===== src/rtl/mul_seq_pkg.sv =====
// rtl/mul_seq_pkg.sv - shared FSM state type and ALU opcodes for the shift-add multiplier
package mul_seq_pkg;

   typedef enum logic [1:0] {
      IDLE = 2'd0,
      RUN  = 2'd1,
      DONE = 2'd2
   } state_t;

   localparam logic [3:0] ALU_AND   = 4'b0000;
   localparam logic [3:0] ALU_ORR   = 4'b0001;
   localparam logic [3:0] ALU_ADD   = 4'b0010;
   localparam logic [3:0] ALU_SUB   = 4'b0110;
   localparam logic [3:0] ALU_PASSB = 4'b0111;

endpackage


===== src/rtl/mul_seq_alu.sv =====
// rtl/mul_seq_alu.sv - N-bit execute-stage ALU reused as the multiplier's accumulate adder
module mul_seq_alu #(
   parameter int N = 64
) (
   input  logic [N-1:0] srca,
   input  logic [N-1:0] srcb,
   input  logic [3:0]   alu_control,
   output logic [N-1:0] alu_result,
   output logic         zero
);
   import mul_seq_pkg::*;

   always_comb begin
      case (alu_control)
         ALU_AND:   alu_result = srca & srcb;
         ALU_ORR:   alu_result = srca | srcb;
         ALU_ADD:   alu_result = srca + srcb;
         ALU_SUB:   alu_result = srca - srcb;
         ALU_PASSB: alu_result = srcb;
         default:   alu_result = '0;
      endcase
   end

   assign zero = (alu_result == '0);

endmodule


===== src/rtl/mul_seq.sv =====
// rtl/mul_seq.sv - iterative shift-add multiplier, low N bits of a*b via one ALU add per cycle
module mul_seq #(
   parameter int N          = 64,
   parameter int EARLY_EXIT = 1
) (
   input  logic         clk,
   input  logic         reset,
   input  logic         start,
   input  logic [N-1:0] a,
   input  logic [N-1:0] b,
   output logic         busy,
   output logic         done,
   output logic [N-1:0] result,
   output logic         zero
);
   import mul_seq_pkg::*;

   localparam int CW = $clog2(N) + 1;

   state_t        state;
   logic [N-1:0]  acc;
   logic [N-1:0]  mcand;
   logic [N-1:0]  mplier;
   logic [CW-1:0] cnt;
   logic [N-1:0]  sum;
   logic [N-1:0]  acc_next;
   logic          last;
   logic          unused_alu_zero;

   mul_seq_alu #(.N(N)) u_alu (
      .srca        (acc),
      .srcb        (mcand),
      .alu_control (ALU_ADD),
      .alu_result  (sum),
      .zero        (unused_alu_zero)
   );

   // last is evaluated on the pre-shift multiplier, so this cycle's add is included
   always_comb begin
      acc_next = mplier[0] ? sum : acc;
      last     = (cnt == CW'(N - 1)) ||
                 ((EARLY_EXIT != 0) && ((mplier >> 1) == '0));
   end

   always_ff @(posedge clk) begin
      if (reset) begin
         state  <= IDLE;
         busy   <= 1'b0;
         done   <= 1'b0;
         result <= '0;
         zero   <= 1'b1;
         acc    <= '0;
         mcand  <= '0;
         mplier <= '0;
         cnt    <= '0;
      end else begin
         case (state)
            IDLE: begin
               if (start) begin
                  mcand  <= a;
                  mplier <= b;
                  acc    <= '0;
                  cnt    <= '0;
                  busy   <= 1'b1;
                  state  <= RUN;
               end
            end
            RUN: begin
               acc    <= acc_next;
               mcand  <= mcand << 1;
               mplier <= mplier >> 1;
               cnt    <= cnt + CW'(1);
               if (last) begin
                  result <= acc_next;
                  zero   <= (acc_next == '0);
                  done   <= 1'b1;
                  state  <= DONE;
               end
            end
            DONE: begin
               done  <= 1'b0;
               busy  <= 1'b0;
               state <= IDLE;
            end
            default: begin
               done  <= 1'b0;
               busy  <= 1'b0;
               state <= IDLE;
            end
         endcase
      end
   end

endmodule


===== config.mk =====
export PLATFORM = asap7
export DESIGN_NAME = mul_seq
export DESIGN_NICKNAME = d
export VERILOG_FILES = /design/src/rtl/mul_seq_pkg.sv /design/src/rtl/mul_seq_alu.sv /design/src/rtl/mul_seq.sv
export SDC_FILE = /design/constraint.sdc
export NUM_CORES = 1
export LEC_CHECK = 0
export ABC_AREA = 1
export BUFFER_PORTS_ARGS = -buffer_cell BUFx3_ASAP7_75t_R
export CAP_MARGIN = 20
export CORE_ASPECT_RATIO = 1.5
export CORE_MARGIN = 1.2
export CORE_UTILIZATION = 35
export CORNER = WC
export DETAILED_ROUTE_END_ITERATION = 7
export SLEW_MARGIN = 20
export SYNTH_ARGS = -nofsm -noshare
export SYNTH_HDL_FRONTEND = slang
export SYNTH_SLANG_ARGS = --single-unit

===== constraint.sdc =====
# times in ps, capacitances in fF
create_clock -name clk -period 915 [get_ports clk]
set_clock_uncertainty 10 [all_clocks]
set_input_delay 45.75 -clock clk [delete_from_list [all_inputs] [get_ports clk]]
set_output_delay 45.75 -clock clk [all_outputs]
set_load 5 [all_outputs]

# Word-level counts from Yosys, hierarchy flattened
# Index checks and enable logic that the tools add are counted.
[classes]
mux = 16
bitwise = 2
eq_ne = 4
n_addsub = 2
reduce_logical = 10
[ops]
columns = ["cell", "count"]
rows = [
  ["case mux 64 bit (2 select lines)", 3],
  ["two-way mux 64 bit", 4],
  ["logical NOT 64 bit", 2],
  ["adder 64 bit", 1],
  ["case mux 7 bit (2 select lines)", 1],
  ["AND reduction 2 bit", 5],
  ["adder 7 x 1 -> 7 bit (second input constant)", 1],
  ["== test 7 x 6 -> 1 bit (second input constant)", 1],
  ["two-way mux 7 bit", 1],
  ["two-way mux 2 bit", 2],
  ["inequality test 2 bit (second input constant)", 2],
  ["case mux 1 bit (2 select lines)", 2],
  ["case mux 2 bit (2 select lines)", 1],
  ["== test 2 x 1 -> 1 bit (second input constant)", 1],
  ["logical NOT 2 bit", 1],
  ["two-way mux 1 bit", 2],
  ["NOT 1 bit", 2],
  ["nonzero test 2 bit", 1],
  ["logical OR 1 bit", 1],
]
[totals]
output_inout_bits = 67
elab_cells = 43
input_bits = 131
register_bits = 268

# Longest topological paths before layout
# Gate-level depths: netlist (run 1).
[logic_depth]
word_depth = 4
mapped_depth = 20
depth_no_buf = 19

# Modules after synthesis
# A second synthesis (run 1) with hierarchy kept.
[unflattened]
cells_unflattened = 4095
area_unflattened_um2 = 433.332
[by_module_without_submodules]
columns = ["mod", "n_inst", "seq_area_each_um2", "cells_each", "area_per_inst_um2"]
rows = [
  ["mul_seq_alu", 1, 0.000, 2294, 216.950],
  ["mul_seq", 1, 78.149, 1801, 216.382],
]

# Worst setup path before layout (run 1)
# No wires, ideal clock.
[synth_timing]
kind = "register to register"
startpoint = "reg mcand[0]"
endpoint = "reg zero"
period_less_slack_ps = 660.6
setup_time_ps = 30.0
required_time_ps = 875.0
setup_slack_ps = 254.4
path_buffers = 0
path_stages_with_launch = 19
arrival_time_ps = 620.6
path_cell_list = "DFFHQNx1 -> NOR2x1 -> FAx1 -> INVx1 -> NAND2x1 -> OAI21x1 -> NAND2x1 -> AOI21x1 -> AOI21x1 -> INVx1 -> NAND2x1 -> AOI21x1 -> OAI21x1 -> NAND2x1 -> NOR2x1 -> NAND2x1 -> NOR2x1 -> NAND3x1 -> OAI21x1"
[synth_via]
elab_chain_len = 3
[synth_rtl]
columns = ["element", "line_no", "text"]
rows = [
  ["start: declaration", "mul_seq.sv:22", "logic [N-1:0] mcand;"],
  ["start signal: assignment", "mul_seq.sv:70", "mcand <= mcand << 1;"],
  ["adder 64 bit", "mul_seq_alu.sv:17", "ALU_ADD: alu_result = srca + srcb;"],
  ["two-way mux 64 bit", "mul_seq.sv:40", "acc_next = mplier[0] ? sum : acc;"],
  ["logical NOT 64 bit", "mul_seq.sv:75", "zero <= (acc_next == '0);"],
  ["end signal: assignment", "mul_seq.sv:75", ""],
  ["end: declaration", "mul_seq.sv:14", "output logic zero"],
]
# Every way passes these cells.
# A chain may end at the register's enable or synchronous reset.

# Worst setup path after layout (run 1)
[layout_timing]
startpoint = "reg mcand[1]"
endpoint = "reg zero"
# The elaborated chain is that of the path after synthesis.

==> results of run 1 <==
[cell families after synthesis]
group,synth area share (%)
compound gates,29.9
buf+inv,14.5
simple gates,23.1
flops,25.6
xor+xnor,6.02
fa+ha+maj,0.928
[stage by stage]
step	instance area [µm²]	instances	worst slack [ps]	hold slack [ps]	total power [mW]
after global placement	308	2941	172	75.7	0.456
after floorplan	305	2779	254	73.0	0.442
after global routing	336	3239	130	10.0	0.710
after CTS	335	3234	165	8.21	0.693
after detailed placement	309	2943	173	76.1	0.456
final	336	3239	165	14.4	0.691
[path summary, 6_finish.rpt]
path,end,slack [ps],startpoint,cells past startpoint
worst max-delay path,zero,165,mcand[1],16
worst min-delay path,mplier[37],14,b[37],5
worst max register to register,zero,165,mcand[1],16
worst min register to register,acc[33],77,acc[33],1
[sequential cells by signal, summed over array words and instances (netlist names)]
signal  count
mplier     64
busy        1
mcand      64
result     64
cnt         7
done        1
state       2
acc        64
zero        1
[metal layers]
layer	part of all wire (%)	global-route usage, %	up-vias
M7	0	0	-
M2	34	18.9	12858
M4	5.6	1.47	164
M3	56	23.3	867
M5	3.7	2.50	0
M1	-	-	9209
M6	0	0	0
[synth_stat cells, drive strengths merged, types with 5 or more instances]
| cell | n |
|---|---|
| NAND3 | 20 |
| INV | 455 |
| AND3 | 8 |
| XOR2 | 57 |
| AO32 | 181 |
| AO21 | 178 |
| AOI21 | 164 |
| MAJ | 20 |
| OA21 | 111 |
| NAND2 | 388 |
| XNOR2 | 57 |
| AND2 | 47 |
| DFFHQN | 268 |
| NOR2 | 279 |
| BUF | 324 |
| NOR3 | 12 |
| OAI22 | 15 |
| OR2 | 7 |
| AOI211 | 5 |
| OAI21 | 171 |
[where the power goes]
| group | switching, mW | internal (mW) | total [mW] |
|---|---|---|---|
| Clock | 0.104 | 0.124 | 0.228 |
| Sequential | 0.0179 | 0.291 | 0.310 |
| Combinational | 0.0783 | 0.0714 | 0.153 |
[worst max-delay path: cells and delay by family, from the launching register on]
kind / cells / cell delay [ps]
adder cells (fa/ha/maj): 1 / 88
AO/OA/AOI/OAI: 5 / 137
flip-flops: 1 / 116
AND/OR/NAND/NOR: 6 / 214
XOR/XNOR: 1 / 55
buffers and inverters: 3 / 113
[timing repair]
| action | CTS | global route |
|---|---|---|
| setup buffers | 0 | 0 |
| hold buffers | 261 | 0 |
| hold endpoints to repair | 137 | 0 |
| gates resized for setup | 0 | 0 |
[cell usage in the layout (no fill, tap or decap), types with 15 or more instances in the layout]
| cell type | count |
|---|---|
| INVx1 | 447 |
| NAND2x1 | 381 |
| BUFx2 | 272 |
| NOR2x1 | 270 |
| DFFHQNx1 | 266 |
| BUFx3 | 204 |
| AO32x1 | 181 |
| AO21x1 | 178 |
| OAI21x1 | 171 |
| AOI21x1 | 164 |
| OA21x2 | 111 |
| XOR2x2 | 55 |
| XNOR2x2 | 54 |
| AND2x2 | 45 |
| MAJx2 | 20 |
| NAND3x1 | 20 |
| OAI22x1 | 15 |
| BUFx16f | 15 |
[cell type report]
type,count,area (µm²)
clock buffer,26,6.79
fill,4515,527
clock inverter,4,0.394
tap,266,7.76
sequential,268,78.2
timing repair buffer,488,40.1
multi-input combinational,1732,183
inverter,455,20.1
==> metrics.yaml, run 1 <==
detailed_routing:
  routed-via-count: 23098
  dr.pass1.iters: 5
  wl_m4_um: 472
  wl_m2_mm: 2.87
  wirelength_mm: 8.38
  ant_nets: 0
  drt-initial-drc-count: 429
  drc: 0
  wl_per_cell_um: 2.59
  dr_wl_m3_mm: 4.73
  vias_per_cell: 7.13
worst_setup_path:
  arrival_ps: 855
  slowest_stage: "DFFHQNx1"
  start_kind: "flop"
  crit_required_ps: 1020
  worstPathCellList: "INVx1 -> FAx1 -> INVx1 -> NAND2x1 -> OAI21x1 -> NAND2x1 -> AOI21x1 -> INVx1 -> AOI21x1 -> XOR2x2 -> OAI21x1 -> NOR3x1 -> NAND3x1 -> NOR2x1 -> NAND3x1 -> OAI21x1"
  path_class: "reg2reg"
  max_stage_delay_ps: 116
  crit_fanout: 6
  endpoint_kind: "flop"
timing:
  finalHoldViolCount: 0
  worst_pin_slew_ps: 239
  setup_viol: 0
  fin_crit_ps: 750
  fin_crit_sh_pct: 81.9
  drv_slew: 0
  fmax_mhz: 1330
  grt_setup_unrepaired: "no"
  slew-limit-headroom_pct: 25.3
  finalSetupTns_ps: 0
clock_tree:
  cts_buffers: 17
  tritoncts: "built"
  cts-root-buf: "BUFx8"
  htreeDepth: 1
  clkLatencyLatePin_ps: 131
  cts.clk_slew.worst_paths_ps: 27
  clockBufferDepth: 3
  clock_sinks: 268
status:
  status: "completed"
place:
  port_buffers: 197
  gp_congestion: 0.623
  place_hpwl_mm: 6.54
synth:
  synth_warnings: 1
  synth_area_per_cell_um2: 0.110
  syn_area_um2: 305
  syn-num-nets: 2911
  synthFlopType: "DFFHQNx1"
  synthTopCellsByArea: "DFFHQNx1, NAND2x1, NOR2x1, BUFx2, AO32x1"
  ys_seq_area_share_pct: 25.6
  synth-async-reset-ratio_pct: 0
  synth_seq_cells: 268
  ys_types: 37
  synth_top_area_share_pct: 25.6
  netlist.top_cell.by_area: "DFFHQNx1"
  synth_cells: 2779
floorplan:
  chipHeight_um: 38.6
  pin_count: 198
  dieArea_um2: 1020
  initial_core_util_pct: 35.3
  rows: 133
  core_um2: 863
  die_x_um: 26.5
final_layout:
  nNetsFinal: 3094
  fin_util_pct: 38.9
  area_growth_pct: 10.2
  antennaDiodeCount: 0
  drive_gt1_share_pct: 28.4
global_route:
  grt_pass1_vias: 21748
  overflow: 0
  grt_max_degree: 120
  grt_pass1_wl_mm: 12.4
  grt_use_total_pct: 9.69
power:
  power_density_nw_per_um2: 2060
  ir_drop_v: 0.00136
  power.leakage_nw: 4270
flow_run:
  cap_violations: 0
hold_path:
  hp-class: "in2reg"
Power figures use the tool's default switching activity.
==> run 2, diff against run 1 <==
==> constraint.sdc (replaced) <==
# times in ps, capacitances in fF
create_clock -name clk -period 700 [get_ports clk]
set_clock_uncertainty 10 [all_clocks]
set_input_delay 35 -clock clk [delete_from_list [all_inputs] [get_ports clk]]
set_output_delay 35 -clock clk [all_outputs]
set_load 5 [all_outputs]
==> run 2 against run 1 <==
Net effect:
- worst setup slack got worse by 160 ps
- non-clock buffer count is 154 higher
- wire length is 1.2% higher
- sequential cell count stayed put
- utilization up 1.2 points
- worst hold slack got worse by 7.5 ps
- sequential power is 29% higher
- first-iteration DRC count down 7.7%
==> metrics.yaml, run 2 (synthesis gave the netlist of run 1 again) <==
status:
  status: "completed"
worst_setup_path:
  cp_num_buf_inv: 0
  path_class: "reg2reg"
  max_stage_delay_ps: 106
  slowest_stage: "DFFHQNx1"
  crit_required_ps: 808
  endpoint_kind: "flop"
  crit_fanout: 5
  start_kind: "flop"
  worstPathCellList: "XOR2x2 -> NAND2x1 -> OAI21x1 -> AOI21x1 -> OAI21x1 -> AOI21x1 -> XOR2x2 -> AOI21x1 -> NAND3x1 -> NOR3x1 -> NAND3x1 -> OAI21x1"
  arrival_ps: 797
  path_delay_family: "compound AO/OA/AOI/OAI gates"
floorplan:
  initial_core_util_pct: 35.3
  rows: 133
  chipHeight_um: 38.6
  die_x_um: 26.5
  core_um2: 863
  dieArea_um2: 1020
  pin_count: 198
hold_path:
  hp-class: "in2reg"
detailed_routing:
  drc: 0
  drt-initial-drc-count: 396
  ant_nets: 0
  wirelength_mm: 8.48
  vias_per_cell: 7.01
  routed-via-count: 23772
  wl_per_cell_um: 2.50
  dr.pass1.iters: 4
global_route:
  grt_max_degree: 108
  overflow: 0
  grt_pass1_vias: 22281
  grt_pass1_wl_mm: 12.5
  grt_use_total_pct: 9.77
place:
  pre_cts_slack_ps: 18.0
  dp.cells: 3032
  port_buffers: 197
  gp_congestion: 0.631
  place_hpwl_mm: 6.57
clock_tree:
  tritoncts: "built"
  clkLatencyLatePin_ps: 132
  cts_buffers: 17
  htreeDepth: 1
  cts-root-buf: "BUFx8"
  clockBufferDepth: 3
  cts.clk_slew.worst_paths_ps: 26
  clock_sinks: 268
power:
  swShare_pct: 29.3
  p_int_uw: 637
  finalPower_uw: 907
  clock_power_share_pct: 32.1
  pwr-share-comb_pct: 23.9
  power.leakage_nw: 4440
  seqPwrFrac_pct: 44.1
  power_density_nw_per_um2: 2620
  p_switching_uw: 266
  ir_drop_v: 0.00207
final_layout:
  drive_gt1_share_pct: 31.9
  area_growth_pct: 13.7
  fin_cells: 3391
  antennaDiodeCount: 0
  final_cell_mix: "INVx1, BUFx2, NAND2x1"
  nNetsFinal: 3248
  final_common_cell: "INVx1"
timing:
  setup_slack_ps: 10.1
  fmax_mhz: 1450
  fin_crit_sh_pct: 98.6
  finalHoldViolCount: 0
  setup_viol: 0
  slew-limit-headroom_pct: 25.3
  worst_pin_slew_ps: 239
  drv_slew: 0
  fin_crit_ps: 690
flow_run:
  cap_violations: 0
## run 2: area by class of cell
cell class / instances / area (µm²)
Clock buffer: 23 / 6.40
Inverter: 455 / 20.1
Sequential cell: 268 / 78.2
Multi-Input combinational cell: 1732 / 183
Fill cell: 4580 / 516
Clock inverter: 5 / 0.525
Tap cell: 266 / 7.76
Timing Repair Buffer: 642 / 51.0
## run 2: through the flow
| stage | TNS (ps) | utilization (%) | hold WS (ps) | cell area (µm²) |
|---|---|---|---|---|
| 6_report | 0 | 40.2 | 6.89 | 347 |
| 5_1_grt | -1.29 | 40.2 | 1.14 | 347 |
| 3_3_place_gp | 0 | 36.5 | 65.4 | 315 |
| 2_1_floorplan | 0 | - | 63.0 | 305 |
| 3_5_place_dp | 0 | 36.5 | 65.4 | 315 |
| 4_1_cts | 0 | 40.0 | 0.0283 | 345 |
## run 2: worst paths after layout
kind / slack, ps / endpoint / startpoint / depth (start not counted)
setup / recovery: 10 / zero / acc[10] / 12
hold / removal: 7 / mcand[26] / a[26] / 5
setup reg to reg: 10 / zero / acc[10] / 12
hold reg to reg: 77 / acc[33] / acc[33] / 1
## run 2: worst min-delay path: stages
cell	delay (ps)
BUFx2	23
BUFx3	24
BUFx2	26
AO21x1	26
AO32x1	33
## run 2: power groups by stage
| stage | logic (mW) | registers [mW] | clock network, mW |
|---|---|---|---|
| finish | 0.216 | 0.400 | 0.291 |
| global route | 0.227 | 0.401 | 0.305 |
| detailed placement | 0.190 | 0.412 | 0 |
| CTS | 0.215 | 0.400 | 0.295 |
| floorplan | 0.166 | 0.411 | 0 |
| global placement | 0.190 | 0.412 | 0 |
## run 2: layer usage
| metal | track usage [%] | vias to the layer above | wire length [µm] |
|---|---|---|---|
| M2 | 19.0 | 13062 | 2850 |
| M6 | 0 | 2 | 0 |
| M4 | 1.52 | 181 | 526 |
| M7 | 0.0652 | - | 6 |
| M3 | 23.6 | 1008 | 4810 |
| M1 | - | 9517 | - |
| M5 | 2.33 | 2 | 285 |
## run 2: timing repair
action | 4_1_cts | 5_1_grt
hold endpoints to repair | 139 | 1
hold buffers | 316 | 1
resized for setup | 0 | 2
setup endpoints to repair | 0 | 1
setup buffers | 0 | 12
==> run 3, diff against run 2 <==
--- a/config.mk
+++ b/config.mk
@@ -13,6 +13,7 @@
 export CORE_UTILIZATION = 35
 export CORNER = WC
 export DETAILED_ROUTE_END_ITERATION = 7
+export SETUP_SLACK_MARGIN = 40.0
 export SLEW_MARGIN = 20
 export SYNTH_ARGS = -nofsm -noshare
 export SYNTH_HDL_FRONTEND = slang
==> run 3 against run 2 <==
Net effect:
- sequential cell count unchanged
- register-to-register slack improved by 19 ps
- critical path depth increased by 3
- combinational power about the same
- clock power about the same
- utilization increased by 0.27 points
- highest routed layer is now M5
==> metrics.yaml, run 3 (synthesis gave the netlist of run 1 again) <==
status:
  status: "completed"
worst_setup_path:
  crit_fanout: 5
  endpoint_kind: "flop"
  cp_common_cell: "OAI21x1"
  crit_required_ps: 792
  arrival_ps: 763
  max_stage_delay_ps: 111
  path_class: "reg2reg"
  reg2regPathDepth: 15
  start_kind: "flop"
  worstPathCellList: "XOR2x2 -> NAND2x2 -> NOR2x2 -> INVx2 -> OAI21x1 -> INVx1 -> AOI21x1 -> OAI21x1 -> NAND2x1 -> XOR2x2 -> AOI21x1 -> NAND3x1 -> NOR2x1 -> NAND3x1 -> OAI21x1"
  slowest_stage: "DFFHQNx1"
global_route:
  overflow: 0
  grt_util_m3_pct: 24.1
  grt-busiest-layer: "M3"
  gr-usage-m4_pct: 1.44
  grt_pass1_vias: 22569
  grt_max_degree: 98
  grt_use_total_pct: 9.79
  grt_pass1_wl_mm: 12.6
  use_m2_pct: 18.8
place:
  port_buffers: 197
  place_hpwl_mm: 6.56
  gp_congestion: 0.620
power:
  finalPower_uw: 912
  power.leakage_nw: 4490
  power_density_nw_per_um2: 2610
  ir_drop_v: 0.00145
timing:
  fin_crit_sh_pct: 95.9
  worst_pin_slew_ps: 252
  finalHoldViolCount: 0
  setup_viol: 0
  finalSetupTns_ps: 0
  grt_setup_unrepaired: "yes"
  fmax_mhz: 1490
  slew-limit-headroom_pct: 21.2
  fin_crit_ps: 671
  drv_slew: 0
  hold_slack_ps: 5.44
detailed_routing:
  drc: 0
  wl_m2_mm: 2.88
  wirelength_mm: 8.48
  routed-via-count: 23781
  ant_nets: 0
  dr_wl_m3_mm: 4.87
  dr.pass1.iters: 4
  wl_per_cell_um: 2.49
  vias_per_cell: 6.98
  drt-initial-drc-count: 407
  wl_m4_um: 462
clock_tree:
  cts_buffers: 17
  clkLatencyLatePin_ps: 131
  clock_sinks: 268
  cts-root-buf: "BUFx8"
  tritoncts: "built"
  clockBufferDepth: 3
  htreeDepth: 1
  cts.clk_slew.worst_paths_ps: 27
floorplan:
  initial_core_util_pct: 35.3
  dieArea_um2: 1020
  die_x_um: 26.5
  core_um2: 863
  pin_count: 198
  rows: 133
  chipHeight_um: 38.6
final_layout:
  multi_input_area_um2: 183
  drive_gt1_share_pct: 32.6
  fin_util_pct: 40.5
  regArea_um2: 78.2
  fillers: 4527
  nNetsFinal: 3262
  final_cell_mix: "INVx1, BUFx2, NAND2x1"
  final_common_cell: "INVx1"
  area_growth_pct: 14.5
  antennaDiodeCount: 0
hold_path:
  hold_depth: 5
  hp-class: "in2reg"
flow_run:
  cap_violations: 0
-- run 3: cell types whose count changed in the layout (fill, tap and decap cells not counted), moves of 4 or more --
cell and change:
BUFx2 +4, NOR2x1 -5, NOR2x2 +5, NAND2x1 -4, NAND2x2 +4, BUFx3 +16
-- run 3: critical path, delay by kind of cell (launching register included) --
kind                   cells  cell delay [ps]
flip-flops                 1              111
XOR/XNOR                   2              131
AND/OR/NAND/NOR            6              159
AO/OA/AOI/OAI              5              170
buffers and inverters      2               60
-- run 3: stage by stage --
stage          std cells  area (µm²)  setup slack (ps)
2_1_floorplan       2779         305              44.5
3_3_place_gp        3021         314              16.6
3_5_place_dp        3021         314              11.9
4_1_cts             3394         347              40.2
5_1_grt             3407         349              13.2
6_report            3407         349              28.8
-- run 3: worst paths after layout --
| check | from | end | slack (ps) |
|---|---|---|---|
| worst min register to register | acc[33] | acc[33] | 77 |
| worst max-delay path | acc[11] | zero | 29 |
| worst max register to register | acc[11] | zero | 29 |
| worst min-delay path | b[12] | mplier[12] | 5 |
-- run 3: repair_timing --
| item | 4_1_cts | 5_1_grt |
|---|---|---|
| endpoints found under the setup margin | 1 | 3 |
| resized for setup | 10 | 4 |
| endpoints found under the hold margin | 139 | 2 |
| setup buffers | 42 | 8 |
| hold buffers | 301 | 2 |
| pin swaps | 21 | 16 |
-- run 3: final cells by class --
class / instances / area share (%)
multi-input cells: 1732 / 52.5
repair buffers: 656 / 15.0
clock buffers: 26 / 1.90
inverters: 455 / 5.77
clock inverters: 4 / 0.246
well taps: 266 / 2.22
flip-flops and latches: 268 / 22.4
-- run 3: power by group --
group | leakage [nW] | internal [mW] | total (mW) | switching [mW]
clock network | 148 | 0.158 | 0.294 | 0.136
logic | 3630 | 0.104 | 0.219 | 0.112
registers | 714 | 0.380 | 0.399 | 0.0180
total | 4490 | 0.641 | 0.912 | 0.266
-- run 3: layer usage --
metal  part of all wire [%]  vias up
M1                        -     9547
M2                       34    13236
M3                       57      851
M4                      5.5      147
M5                      3.2        0
M6                        0        0
M7                        0        -
